`src/rtl/dmem_copy_pkg.sv`:
```
// dmem_copy_pkg: shared state encoding and width defaults for the data-memory copy engine.
package dmem_copy_pkg;
    localparam int ADDR_WIDTH_DEF = 8;
    localparam int DATA_WIDTH_DEF = 8;
    typedef enum logic [1:0] {IDLE, READ, WRITE, DONE} state_t;
endpackage

```
`src/rtl/dmem_copy_engine.sv`:
```
// dmem_copy_engine: memmove-safe block copy within the data memory, one READ and one WRITE cycle per byte.
module dmem_copy_engine
    import dmem_copy_pkg::*;
#(
    parameter int ADDR_WIDTH = ADDR_WIDTH_DEF,
    parameter int DATA_WIDTH = DATA_WIDTH_DEF
) (
    input  logic                  clk,
    input  logic                  reset,
    input  logic                  start,
    input  logic [ADDR_WIDTH-1:0] srcAddr,
    input  logic [ADDR_WIDTH-1:0] dstAddr,
    input  logic [7:0]            length,
    output logic                  busy,
    output logic                  done,
    output logic                  sigMemRead,
    output logic                  sigMemWrite,
    output logic [ADDR_WIDTH-1:0] dataAddress,
    output logic [DATA_WIDTH-1:0] writeData,
    input  logic [DATA_WIDTH-1:0] readData
);
    state_t                r_state;
    logic [ADDR_WIDTH-1:0] r_src;
    logic [ADDR_WIDTH-1:0] r_dst;
    logic [7:0]            r_cnt;
    logic [DATA_WIDTH-1:0] r_buf;
    logic                  r_desc;
    logic [ADDR_WIDTH-1:0] w_diff;
    logic                  w_desc;
    logic [ADDR_WIDTH-1:0] w_off;
    logic [ADDR_WIDTH-1:0] w_step;

    // Destination starting inside the source range would clobber unread bytes, so walk backwards.
    assign w_diff = dstAddr - srcAddr;
    assign w_desc = (w_diff != '0) && (32'(w_diff) < 32'(length));
    assign w_off  = w_desc ? ADDR_WIDTH'(length) - ADDR_WIDTH'(1) : '0;
    assign w_step = r_desc ? '1 : ADDR_WIDTH'(1);

    always_ff @(posedge clk or negedge reset) begin
        if (!reset) begin
            r_state <= IDLE;
            r_src   <= '0;
            r_dst   <= '0;
            r_cnt   <= '0;
            r_buf   <= '0;
            r_desc  <= 1'b0;
        end else begin
            case (r_state)
                IDLE: if (start) begin
                    r_src   <= srcAddr + w_off;
                    r_dst   <= dstAddr + w_off;
                    r_cnt   <= length;
                    r_desc  <= w_desc;
                    r_state <= (length != 8'd0) ? READ : DONE;
                end
                READ: begin
                    r_buf   <= readData;
                    r_state <= WRITE;
                end
                WRITE: begin
                    r_src   <= r_src + w_step;
                    r_dst   <= r_dst + w_step;
                    r_cnt   <= r_cnt - 8'd1;
                    r_state <= (r_cnt != 8'd1) ? READ : DONE;
                end
                default: r_state <= IDLE;
            endcase
        end
    end

    // Port outputs decode registered state only, so reset clears them without waiting for a clock.
    assign busy        = (r_state == READ) || (r_state == WRITE);
    assign done        = (r_state == DONE);
    assign sigMemRead  = (r_state == READ);
    assign sigMemWrite = (r_state == WRITE);
    assign dataAddress = (r_state == READ) ? r_src : (r_state == WRITE) ? r_dst : '0;
    assign writeData   = (r_state == WRITE) ? r_buf : '0;
endmodule
```
`config.mk`:
```
export PLATFORM = ihp-sg13g2
export DESIGN_NAME = dmem_copy_engine
export DESIGN_NICKNAME = d
export VERILOG_FILES = /design/src/rtl/dmem_copy_pkg.sv /design/src/rtl/dmem_copy_engine.sv
export SDC_FILE = /design/constraint.sdc
export NUM_CORES = 1
export LEC_CHECK = 0
export ABC_AREA = 1
export BUFFER_PORTS_ARGS = -buffer_cell sg13g2_buf_2
export CORE_ASPECT_RATIO = 0.75
export CORE_MARGIN = 17
export CORE_UTILIZATION = 40
export DETAILED_ROUTE_END_ITERATION = 10
export PLACE_DENSITY = 0.66
export SETUP_SLACK_MARGIN = 0.05
export SLEW_MARGIN = 20
export SYNTH_ARGS = -nofsm -noshare
export SYNTH_HDL_FRONTEND = slang
export SYNTH_SLANG_ARGS = --single-unit
```
`constraint.sdc`:
```
create_clock -name clk -period 2.7 [get_ports clk]
set_input_delay 0.135 -clock clk [delete_from_list [all_inputs] [get_ports clk]]
set_output_delay 0.135 -clock clk [all_outputs]
set_load 0.01 [all_outputs]
```
==> results of run 1 <==
synthesized netlist by cell type (all sizes together):
cell / instances
nand2b: 20
buf: 15
and2: 5
nand3: 27
nand2: 94
xnor2: 22
nor2b: 13
nor2: 60
o21ai: 41
a22oi: 16
nand3b: 3
a21o: 3
inv: 72
mux2: 8
nand4: 2
nor3: 4
a21oi: 51
xor2: 9
nor4: 2
dfrbpq: 35
worst max-delay path by stage:
stage	end	cells after the start	slack (ns)	startpoint
floorplan	r_src[7]$_DFFE_PN0P_	29	0.64	srcAddr[0]
global placement	r_src[7]$_DFFE_PN0P_	29	0.37	dstAddr[0]
detailed placement	r_src[7]$_DFFE_PN0P_	30	0.27	srcAddr[0]
CTS	r_src[7]$_DFFE_PN0P_	30	0.44	srcAddr[0]
global route	r_dst[7]$_DFFE_PN0P_	29	0.13	dstAddr[1]
finish	r_src[6]$_DFFE_PN0P_	29	0.38	srcAddr[0]
state kept, by name (all words and copies together), names as in the netlist:
register,cells
r_dst,8
r_cnt,8
r_src,8
r_buf,8
r_state,2
r_desc,1
cells in the final DEF, fill, tap and decap left out:
| cell | instances |
|---|---|
| sg13g2_inv_1 | 72 |
| sg13g2_nand2_1 | 69 |
| sg13g2_nor2_1 | 56 |
| sg13g2_buf_2 | 54 |
| sg13g2_a21oi_1 | 48 |
| sg13g2_o21ai_1 | 41 |
| sg13g2_dfrbpq_1 | 35 |
| sg13g2_nand3_1 | 27 |
| sg13g2_nand2_2 | 25 |
| sg13g2_buf_1 | 24 |
| sg13g2_xnor2_1 | 22 |
| sg13g2_nand2b_1 | 20 |
| sg13g2_a22oi_1 | 16 |
| sg13g2_nor2b_1 | 13 |
| sg13g2_xor2_1 | 9 |
| sg13g2_buf_8 | 9 |
| sg13g2_mux2_1 | 8 |
| sg13g2_and2_1 | 5 |
| sg13g2_nor3_1 | 4 |
| sg13g2_nor2_2 | 4 |
| sg13g2_inv_2 | 3 |
| sg13g2_nand3b_1 | 3 |
| sg13g2_a21oi_2 | 3 |
| sg13g2_a21o_1 | 3 |
| sg13g2_nand4_1 | 2 |
| sg13g2_nor4_1 | 2 |
| sg13g2_inv_4 | 1 |
| sg13g2_inv_8 | 1 |
through the flow:
| step | hold slack, ns | cells | utilization |
|---|---|---|---|
| 6_report | 0.1493 | 579 | 0.4646 |
| 5_1_grt | 0.1379 | 579 | 0.4646 |
| 2_1_floorplan | 0.2320 | 502 | - |
| 3_5_place_dp | 0.3026 | 565 | 0.4478 |
| 3_3_place_gp | 0.2915 | 565 | 0.4478 |
| 4_1_cts | 0.1364 | 579 | 0.4646 |
cell type report:
cell class	count	area share
multi-input combinational	380	0.5419
clock inverter	5	0.004110
inverter	72	0.06274
sequential	35	0.2589
clock buffer	9	0.03205
timing repair buffer	78	0.1003
logic make-up (layout without fill, tap and decap cells):
family,count (synthesis),in the layout,synth area share
AND/OR/NAND/NOR,230,230,0.3285
XOR/XNOR,31,31,0.07657
AO/OA/AOI/OAI,111,111,0.1808
buffers and inverters,87,164,0.09757
multiplexers,8,8,0.02470
flip-flops,35,35,0.2918
power by group through the flow:
stage	clock, mW	sequential [mW]	combinational, mW
floorplan	0	1.16	1.17
global placement	0	1.19	1.50
detailed placement	0	1.20	1.55
CTS	0.416	1.20	1.56
global route	0.442	1.22	1.75
finish	0.410	1.20	1.56
routing by layer:
metal	track usage	vias to the layer above	routed length [um]
Metal3	0.1227	61	5963
Metal2	0.1790	1502	6720
Metal1	-	1794	-
Metal4	0	0	243
Metal5	0	-	0
==> results, run 1 <==
- For flop-to-flop paths, the worst setup slack is 0.87 ns.
- The worst setup path is launched from an input pin.
- The synthesized area divided by synthesized cell count is 11.71 um^2.
- The area growth from synthesis to layout is 12.69%.
- Summing every instance area after synthesis gives 5877 um^2.
- During placement, the flow inserted port buffers numbering 54.
- The post-route clock skew is 0.003444 ns.
- Together, buffers and inverters on the worst path number 2.
- The internal power consumption is 1.952 mW.
- The final max-slew violation count is 0.
- The area enclosed by the die boundary is 24180 um^2.
- Summed over all instances, the cell type with the most area after synthesis is sg13g2_dfrbpq_1.
- The number of hold buffers added after CTS was 0.
- For this block, the routed nets add up to 12.93 mm of wire.
- The number of global-route vias before repair is 3413.
- The critical-path maximum fanout is 5.
- The setup fix buffers added after clock tree synthesis is 0.
- The number of nets in the finished design is 611.
- The final weighted congestion in routability-driven placement is 0.4854.
- Of the total power, the share spent switching nets is 0.3837.
- By area the synthesized netlist is led by sg13g2_dfrbpq_1, sg13g2_nand2_1, sg13g2_a21oi_1.
- The cell family with the largest share of critical-path delay is simple AND/OR/NAND/NOR gates.
- The proportion of layout cells with a drive suffix above 1 is 0.1727.
- The worst reg2reg path startpoint is r_desc$_DFFE_PN0P_.
- The worst endpoint data arrival time is 2.36 ns.
- The all-layer global routing usage is 0.07373.
- The die span in x is 174.0 um.
- The sequential cells in the finished layout cover a total of 1715 um^2.
- The worst-case headroom to the max-slew limit is 0.8434.
- The number of diodes added for antenna fixing is 0.
- CTS built an H-tree with a depth of 3.
- For this run, the slowest stage of the critical path takes 0.20 ns.
- The cell area power density is 478.2 nW/um^2.
- The initial antenna violation count came to 0.
- The number of top-level design ports is 55.
- The number of cells on the worst reg-to-reg path is 12.
- The core region is 14260 um^2.
- The run finished with clean final reports.
- In this run the worst hold path is classified as in -> reg.
- The classification of the worst setup path is in -> reg.
- The detail route stage leaves a number of antenna-violating nets equal to 0.
- The cell count after synthesis came out at 502.
- The clock group share of total power is 0.129.
- The summed area of non-filler cells in the final layout is 6623 um^2.
- The clock passes through at most 2 buffers.
- The DRC marker count from the first detailed-route iteration is 183.
- The fmax is 0.4320 GHz.
- The minimum setup slack after placement is 0.2673 ns.
- After detailed routing, the number of vias per cell comes to 5.798.
- The most numerous cell type found on the critical path is sg13g2_nand2_2.
- The floorplan row count is 27.
- The pin slew with the least headroom to its limit is 0.3927 ns.
- The post-cts sizing count is 0.
- The number of distinct library cell variants in the gate-level netlist after synthesis is 27.
- The placed wire-length estimate after detailed placement is 10.55 mm.
- Entering global routing, the biggest net connects 9 pins.
- The initial utilization of the core area, before any placement, comes to 0.4122.
- Summing all multi-input logic gate instances after layout gives 3589 um^2.
- The power spent charging and discharging nets is 1.215 mW.
- The final critical delay including setup and external delays is 2.315 ns.
- The detailed-route DRC error count is 0.
- Setup repair after global routing left no endpoint under its margin.
- The CTS tree is built.
- The first global-routing pass estimated 20.61 mm of wire.
- After detailed routing, the average wire length per cell comes to 22.33 um.
- The post-route clock period utilization is 0.8574.
- Of the total power, combinational logic draws 0.492.
- The worst path meets setup with 0.3850 ns of slack.
- The number of clock buffers inserted by TritonCTS is 9.
- Of the post-synthesis cell area, the dominant cell type holds 0.2918.
- The worst setup path is captured at a register.
- The cell with the largest stage delay on the worst path is sg13g2_nand3_1.
- For this run, the number of Yosys warnings is 1.
- The endpoint identified for the worst register-to-register timing path is r_dst[7]$_DFFE_PN0P_.
- The share of total power dissipated in sequential elements is 0.379.
- The number of max-fanout violations in the final report is 0.
- The total iterations of the first detailed-routing run is 4.
- The number of inserted filler cells in the final layout is 936.
- The overall power after layout is 3.167 mW.
- The final hold violation count was 0.
- The setup TNS is 0 ns.
- In this run the most critical hold path is launched from readData[7].
- The insertion delay of the later-clocked pin in the worst-skew pair is 0.17 ns.
- Summed over all cells, the static leakage comes to 498.2 nW.
- The fraction of the yosys area taken by sequential cells is 0.2918.
- Summing all placed instances gives a cell area of 6383 um^2.
- The die extent in y is 139.0 um.
- The via count of the routed design is 3357.
- In this run, synthesis produced a sequential element count of 35.
- The worst hold path was traced through 2 stages.
- Tap insertion was completed with 0 tapcells.
- The post-synth net total is 537.
- The clock-pin transition on the worst setup and hold timing paths is 0.03 ns.
- The peak ir drop on the vdd network is 20.06 mV.
- The total overflow left after global routing is 0.
- The master cell of the clock root buffer is sg13g2_buf_8.
- The count of max-cap constraint violations is 0.
- Counting every sink on the clock net gives 35.
- Setup violations remaining at the end of the flow were counted as 0.
- The worst path required time is 2.74 ns.
- The path with the worst hold slack has its endpoint at r_buf[7]$_DFFE_PN0P_.
Note: power is estimated with default switching activity, not from simulation.
==> run 2: changes to the inputs <==
- ABC_CLOCK_PERIOD_IN_PS: unset -> 2700
- PLACE_DENSITY: 0.66 -> 0.56
==> results, run 2 (same netlist as run 1, synthesis figures left out) <==
- The all-layer global routing usage is 0.06966.
- The floorplan has 27 rows.
- In the layout the commonest cells are sg13g2_inv_1, sg13g2_nand2_1, sg13g2_nor2_1, sg13g2_buf_2, sg13g2_a21oi_1.
- The number of cells on the worst hold path is 2.
- The relative contribution of sequential cells to total power is 0.382.
- Post-CTS repair changed the size of 0 cells.
- The most critical setup path has its startpoint at srcAddr[0].
- The worst path needs 2.368 ns of the cycle, external delays included.
- The tightest hold path in the finished design has a slack of 0.1531 ns.
- The capturing point of the worst reg2reg path is r_src[7]$_DFFE_PN0P_.
- The insertion delay of the later-clocked pin in the worst-skew pair is 0.17 ns.
- The initial antenna violation count was 0.
- The count of H-tree levels built during CTS is 3.
- The initial standard-cell utilization of the core is 0.4122.
- The die span in x is 174.0 um.
- At the worst endpoint, the arrival time is 2.42 ns.
- The area enclosed by the die boundary is 24180 um^2.
- The post-route clock skew is 0.002217 ns.
- The design received a total of 0 well taps at floorplan.
- The net count of the finished layout is 611.
- After the flow finishes, the layout carries non-filler instances totaling 579.
- Setup repair after global routing left no endpoint under its margin.
- The number of clock buffers inserted by TritonCTS is 9.
- Dividing the detail-routed via count by the number of cells gives 5.699.
- The detail route stage leaves a number of antenna-violating nets equal to 0.
- The fraction of power spent switching nets is 0.3786.
- The final max-slew violation count is 0.
- The number of cells on the worst reg-to-reg path is 15.
- Of the total power, combinational logic draws 0.490.
- The area of the core is 14260 um^2.
- From synthesis to final layout, the design area changed by 12.69%.
- The worst min-delay path category is in -> reg.
- At the end of the flow the core is filled with cells to 0.4646.
- The final hold violation count is 0.
- The critical path is of the in -> reg type.
- For hold timing, the worst endpoint is r_buf[6]$_DFFE_PN0P_.
- Data on the critical path is required at its endpoint by 2.75 ns.
- The detailed-route DRC error count is 0.
- For this design the ratio of total power to cell area is 474.2 nW/um^2.
- The number of max-fanout violations in the final report is 0.
- The proportion of layout cells with a drive suffix above 1 is 0.1727.
- At the pin with the least slew margin, the transition time is 0.3153 ns.
- Buffers added to address setup during post-CTS repair amount to 0.
- The launching element type of the critical path is an input pin.
- Once placement finished, the instance area stood at 6383 um^2.
- The leakage power is 504.6 nW.
- The die extent in y is 139.0 um.
- Along the worst path, the maximum fanout reaches 5.
- The most common cell after layout, fill and taps aside is sg13g2_inv_1.
- TritonCTS built the clock tree.
- The clock group share of total power is 0.128.
- The sum of Metal3 wire segment lengths after detailed routing is 5.563 mm.
- The pin count of the biggest net entering global routing is 9.
- Counting stages on the worst path, the most repeated cell is sg13g2_nand2_2.
- The worst setup path is captured at a register.
- The analysis attributes to net switching a power of 1.189 mW.
- The launch instance of the worst min-delay path is readData[6].
- Setup violations remaining at the end of the flow were counted as 0.
- No sink is reached through more buffers than the 2 on the longest clock path.
- Measured against its own limit, the worst slew margin works out to 0.8742.
- In this run, placement finished with an instance count of 565.
- The summed area of non-filler cells in the final layout is 6623 um^2.
- Clock tree synthesis selected as its root buffer the cell sg13g2_buf_8.
- The internal portion of the total power is 1.951 mW.
- The total routed wirelength is 12.07 mm.
- The detailed router finished its first iteration with 165 violations.
- 55 I/O pins were placed.
- After legalization and detailed placement, the total HPWL measured 10.14 mm.
- The worst setup slack for register-to-register paths is 0.80 ns.
- The pre-antenna-repair detailed-routing pass consisted of 4 iterations.
- IR analysis of the VDD net gives a maximum drop of 11.92 mV.
- After clock tree synthesis, the clock-pin slew on the worst setup and hold paths is 0.03 ns.
- The number of global-route vias before repair was 3434.
- The flow ran to the end, and the final reports show no timing, DRC or antenna violations.
- The leftover overflow at the end of global routing is 0.
- The number of diodes added for antenna fixing is 0.
- The first global-routing pass estimated 19.74 mm of wire.
- The worst reg2reg path startpoint is r_desc$_DFFE_PN0P_.
- The setup TNS is 0 ns.
- The detailed router placed 3300 vias in this run.
- The count of max-cap constraint violations is 0.
- The cell with the largest stage delay on the worst path is sg13g2_nand3_1.
- The detailed router put a total of 6.299 mm of wire on Metal2.
- Dividing the detail-routed wire length by the instance count gives 20.84 um.
- The fmax is 0.4223 GHz.
- The worst stage delay on the critical path is 0.20 ns.
- In the detailed route, the total length drawn on Metal4 is 205 um.
- Dividing the final minimum period by the clock period gives 0.8771.
- The count of input and output buffers is 54.
- Buffers inserted to repair hold after CTS numbered 0.
- The final weighted congestion in routability-driven placement is 0.4672.
- The sink count of the clock tree is 35.
[run 2: cell counts in the layout (fill, tap and decap cells not counted)]
Identical to the previous run, type by type.
[run 2: routing by layer]
metal   part of all wire  vias up  global-route usage
Metal5                 0        -                   0
Metal4             0.017        0                   0
Metal3              0.46       40              0.1172
Metal2              0.52     1461              0.1674
Metal1                 -     1799                   -
[run 2: worst max-delay path: cells and delay by family]
family,cells,cell delay (ns)
and+or+nand+nor,25,1.87
AOI/OAI and AO/OA,3,0.29
buffers and inverters,2,0.13
[run 2: metrics by stage]
| step | total power, mW | worst slack [ns] |
|---|---|---|
| after CTS | 3.151 | 0.3582 |
| after detailed placement | 2.741 | 0.1696 |
| after global routing | 3.399 | 0.09326 |
| after global placement | 2.721 | 0.2280 |
| final | 3.140 | 0.3319 |
| after floorplan | 2.327 | 0.6359 |
[run 2: power by group through the flow]
stage	Sequential (mW)	Clock [mW]	Combinational, mW
after floorplan	1.16	0	1.17
after global placement	1.20	0	1.52
after detailed placement	1.20	0	1.54
after CTS	1.20	0.408	1.55
after global routing	1.22	0.434	1.74
final	1.20	0.403	1.54
[run 2: layout make-up]
type / count / area, um^2
clock inverters: 5 / 27.22
flip-flops and latches: 35 / 1715
clock buffers: 9 / 212.3
inverters: 72 / 415.5
fillers: 919 / 7633
repair buffers: 78 / 664.1
multi-input cells: 380 / 3589
[run 2: worst max path at each step]
stage	to
global placement	r_src[6]$_DFFE_PN0P_
CTS	r_dst[7]$_DFFE_PN0P_
floorplan	r_src[7]$_DFFE_PN0P_
global route	r_dst[7]$_DFFE_PN0P_
finish	r_dst[7]$_DFFE_PN0P_
detailed placement	r_dst[7]$_DFFE_PN0P_
==> run 3: changes to the inputs <==
- ABC_AREA: 1 -> unset
- PLACE_DENSITY: 0.56 -> 0.55
==> results, run 3 <==
- From synthesis to final layout, the design area changed by 5.782%.
- For this run, the number of standard cells in the final layout without fillers is 643.
- Input and output buffers added on the ports amount to 54.
- Counting cells, the worst reg-to-reg path comes to 8.
- In the global route stage, Metal4 resource usage came out at 0.0003277.
- The clock reaches the later pin of the worst-skew pair after 0.17 ns.
- Dividing the detail-routed wire length by the instance count gives 25.99 um.
- The run finished with clean final reports.
- In this run the post-CTS setup repair buffer count came out at 0.
- The initial standard-cell utilization of the core is 0.4118.
- The placed wire-length estimate after detailed placement is 13.80 mm.
- After synthesis, the most frequently instantiated cells are sg13g2_o21ai_1, sg13g2_nor2_1, sg13g2_a22oi_1.
- The cell area power density is 401.8 nW/um^2.
- The number of top-level design ports is 55.
- The classification of the worst setup path is in -> reg.
- The final hold violation count is 0.
- The longest clock path from root to sink contains 2 buffers.
- The Metal2 routing resource usage after global routing is 0.1900.
- By instance count, the leading cell after synthesis is sg13g2_o21ai_1.
- Setup repair after global routing left no endpoint under its margin.
- After detailed routing, the number of vias per cell comes to 6.579.
- The synthesized design spends more area on one cell type than any other, namely sg13g2_dfrbpq_1.
- The post-route clock skew is 0.002354 ns.
- The all-layer global routing usage is 0.08073.
- The worst endpoint data arrival time is 2.23 ns.
- The yosys synthesis warning count is 1.
- Derived from the worst setup path, the maximum achievable clock frequency is 0.4596 GHz.
- In this run, distinct cell masters in the synthesized netlist total 37.
- Once the clock tree was built, the resizer swapped 0 gates to a different size.
- In the final design database the tool counted 675 nets.
- Summed over all layers, the routed wires come to 16.71 mm.
- The number of storage elements in the synthesis netlist is 35.
- The proportion of layout cells with a drive suffix above 1 is 0.1089.
- The count of H-tree levels built during CTS is 3.
- STA classifies the critical path endpoint as a register.
- Sorting the synthesized cells by area gives the leading types as sg13g2_dfrbpq_1, sg13g2_o21ai_1, sg13g2_a22oi_1.
- The count of hold buffers inserted by post-cts repair is 0.
- The detailed router placed 4230 vias in this run.
- The CTS tree is built.
- The number of global-route vias before repair was 4294.
- The Metal3 usage in global routing is 0.1391.
- In the layout the commonest cells are sg13g2_o21ai_1, sg13g2_buf_2, sg13g2_buf_1, sg13g2_nor2_1.
- The flow inserted 0 tap cells.
- The initial antenna violation count was 0.
- The final max-slew violation count is 0.
- The area taken by multi-input logic gates is 4594 um^2.
- A synthesized cell averages 12.53 um^2.
- The share of Yosys cell area claimed by the top area cell type is 0.2376.
- The floorplan has 30 rows.
- STA puts the critical path data required time at 2.75 ns.
- The pin slew with the least headroom to its limit is 0.4227 ns.
- The launching element type of the critical path is an input pin.
- The detail route stage leaves a number of antenna-violating nets equal to 0.
- The most used flip-flop cell after synthesis is sg13g2_dfrbpq_1.
- The post-route clock period utilization is 0.8058.
- The setup TNS is 0 ns.
- The final weighted congestion in routability-driven placement is 0.4765.
- Setup slack on the worst reg-to-reg path comes out at 1.08 ns.
- The number of nets handed over by synthesis was 611.
- The cell count after placement is 629.
- The number of max-fanout violations in the final report is 0.
- Clock tree synthesis inserted a total of 9 buffers.
- In this run, the number of DRC markers left after iteration 0 of detailed routing was 224.
- The detailed-route DRC error count is 0.
- After clock tree synthesis, the clock-pin slew on the worst setup and hold paths is 0.03 ns.
- The min-delay analysis places its worst path in the category in -> reg.
- The area of the core is 17530 um^2.
- Measured along the y axis, the die boundary spans 150.3 um.
- The area of all sequential standard cells is 1715 um^2.
- The sink count of the clock tree is 35.
- After global routing the overflow that remains totals 0.
- The number of inserted filler cells in the final layout is 1157.
- Counting every instance in the synthesized netlist gives 576.
- The leakage power is 643.2 nW.
- The most common cell after layout, fill and taps aside is sg13g2_o21ai_1.
- The first global-routing pass estimated 27.00 mm of wire.
- The number of cells on the worst hold path is 2.
- The smallest clock period supported by the final layout is computed as 2.176 ns.
- The floorplan step set the die width to 189.1 um.
- Overall power consumption after layout is estimated at 3.068 mW.
- The worst-case IR drop observed on VDD is 13.55 mV.
- The worst-case headroom to the max-slew limit is 0.8314.
- The pin count of the biggest net entering global routing is 9.
- The cell area that synthesis handed to floorplanning was 7218 um^2.
- The total iterations of the first detailed-routing run is 5.
- The share of the Yosys chip area taken by registers is 0.2376.
- The master cell of the clock root buffer is sg13g2_buf_8.
- After global routing, the most crowded layer is Metal2.
- Of all nets on the critical path, the largest fanout is 7.
- Setup violations remaining at the end of the flow were counted as 0.
- The die covers 28430 um^2.
- The count of max-cap constraint violations is 0.
- The number of antenna diodes in the final layout is 0.
run 3: cell count changes after synthesis, sizes merged, moves of 20 or more:
cell,change
a22oi,+22
and2,+20
buf,+39
inv,-37
nand2,-68
nor3,+27
o21ai,+29
run 3: cell families after synthesis:
logic type | share of synthesized area
muxes | 0.03017
AOI/OAI and AO/OA | 0.2145
xor gates and xnor gates | 0.07040
buffers and inverters | 0.1260
and+or+nand+nor | 0.3213
DFF | 0.2376
run 3: cell type report:
type,instances,area share
multi-input combinational,451,0.6017
sequential,35,0.2246
timing repair buffer,108,0.1155
clock buffer,9,0.02780
inverter,35,0.02685
clock inverter,5,0.003565
run 3: where the power goes:
part           switching [mW]  internal, mW
combinational           0.851         0.593
sequential              0.162          1.07
clock                   0.144         0.250
run 3: per-layer routing:
| layer | vias to the layer above | wire length [um] | share of wire |
|---|---|---|---|
| Metal2 | 1929 | 8247 | 0.49 |
| Metal4 | 9 | 404 | 0.024 |
| Metal1 | 2186 | - | - |
| Metal5 | - | 41 | 0.0025 |
| Metal3 | 106 | 8018 | 0.48 |
run 3: path summary, 6_finish.rpt:
path / to / start
min reg2reg: r_cnt[3]$_DFFE_PN0P_ / r_cnt[3]$_DFFE_PN0P_
min: r_buf[0]$_DFFE_PN0P_ / readData[0]
max reg2reg: r_dst[3]$_DFFE_PN0P_ / r_state[0]$_DFFE_PN0P_
min in group asynchronous: r_buf[5]$_DFFE_PN0P_ / reset
max in group asynchronous: r_dst[6]$_DFFE_PN0P_ / reset
max: r_dst[7]$_DFFE_PN0P_ / length[3]
run 3: critical path, cell delays in order:
cell,delay [ns]
sg13g2_buf_2,0.11
sg13g2_nor4_2,0.29
sg13g2_nor2b_2,0.20
sg13g2_and2_2,0.14
sg13g2_xor2_1,0.26
sg13g2_buf_1,0.19
sg13g2_buf_1,0.13
sg13g2_nor3_1,0.05
sg13g2_o21ai_1,0.15
sg13g2_nand4_1,0.19
sg13g2_xnor2_1,0.15
sg13g2_or4_1,0.17
sg13g2_nand3_1,0.05
run 3: per-stage QoR:
step | instance area (um^2) | utilization | worst slack (ns) | hold slack, ns
2_1_floorplan | 7218 | - | 0.7925 | 0.2320
3_3_place_gp | 7395 | 0.4219 | 0.4051 | 0.2961
3_5_place_dp | 7395 | 0.4219 | 0.3562 | 0.2923
4_1_cts | 7635 | 0.4356 | 0.5261 | 0.1457
5_1_grt | 7635 | 0.4356 | 0.3741 | 0.1373
6_report | 7635 | 0.4356 | 0.5242 | 0.1545
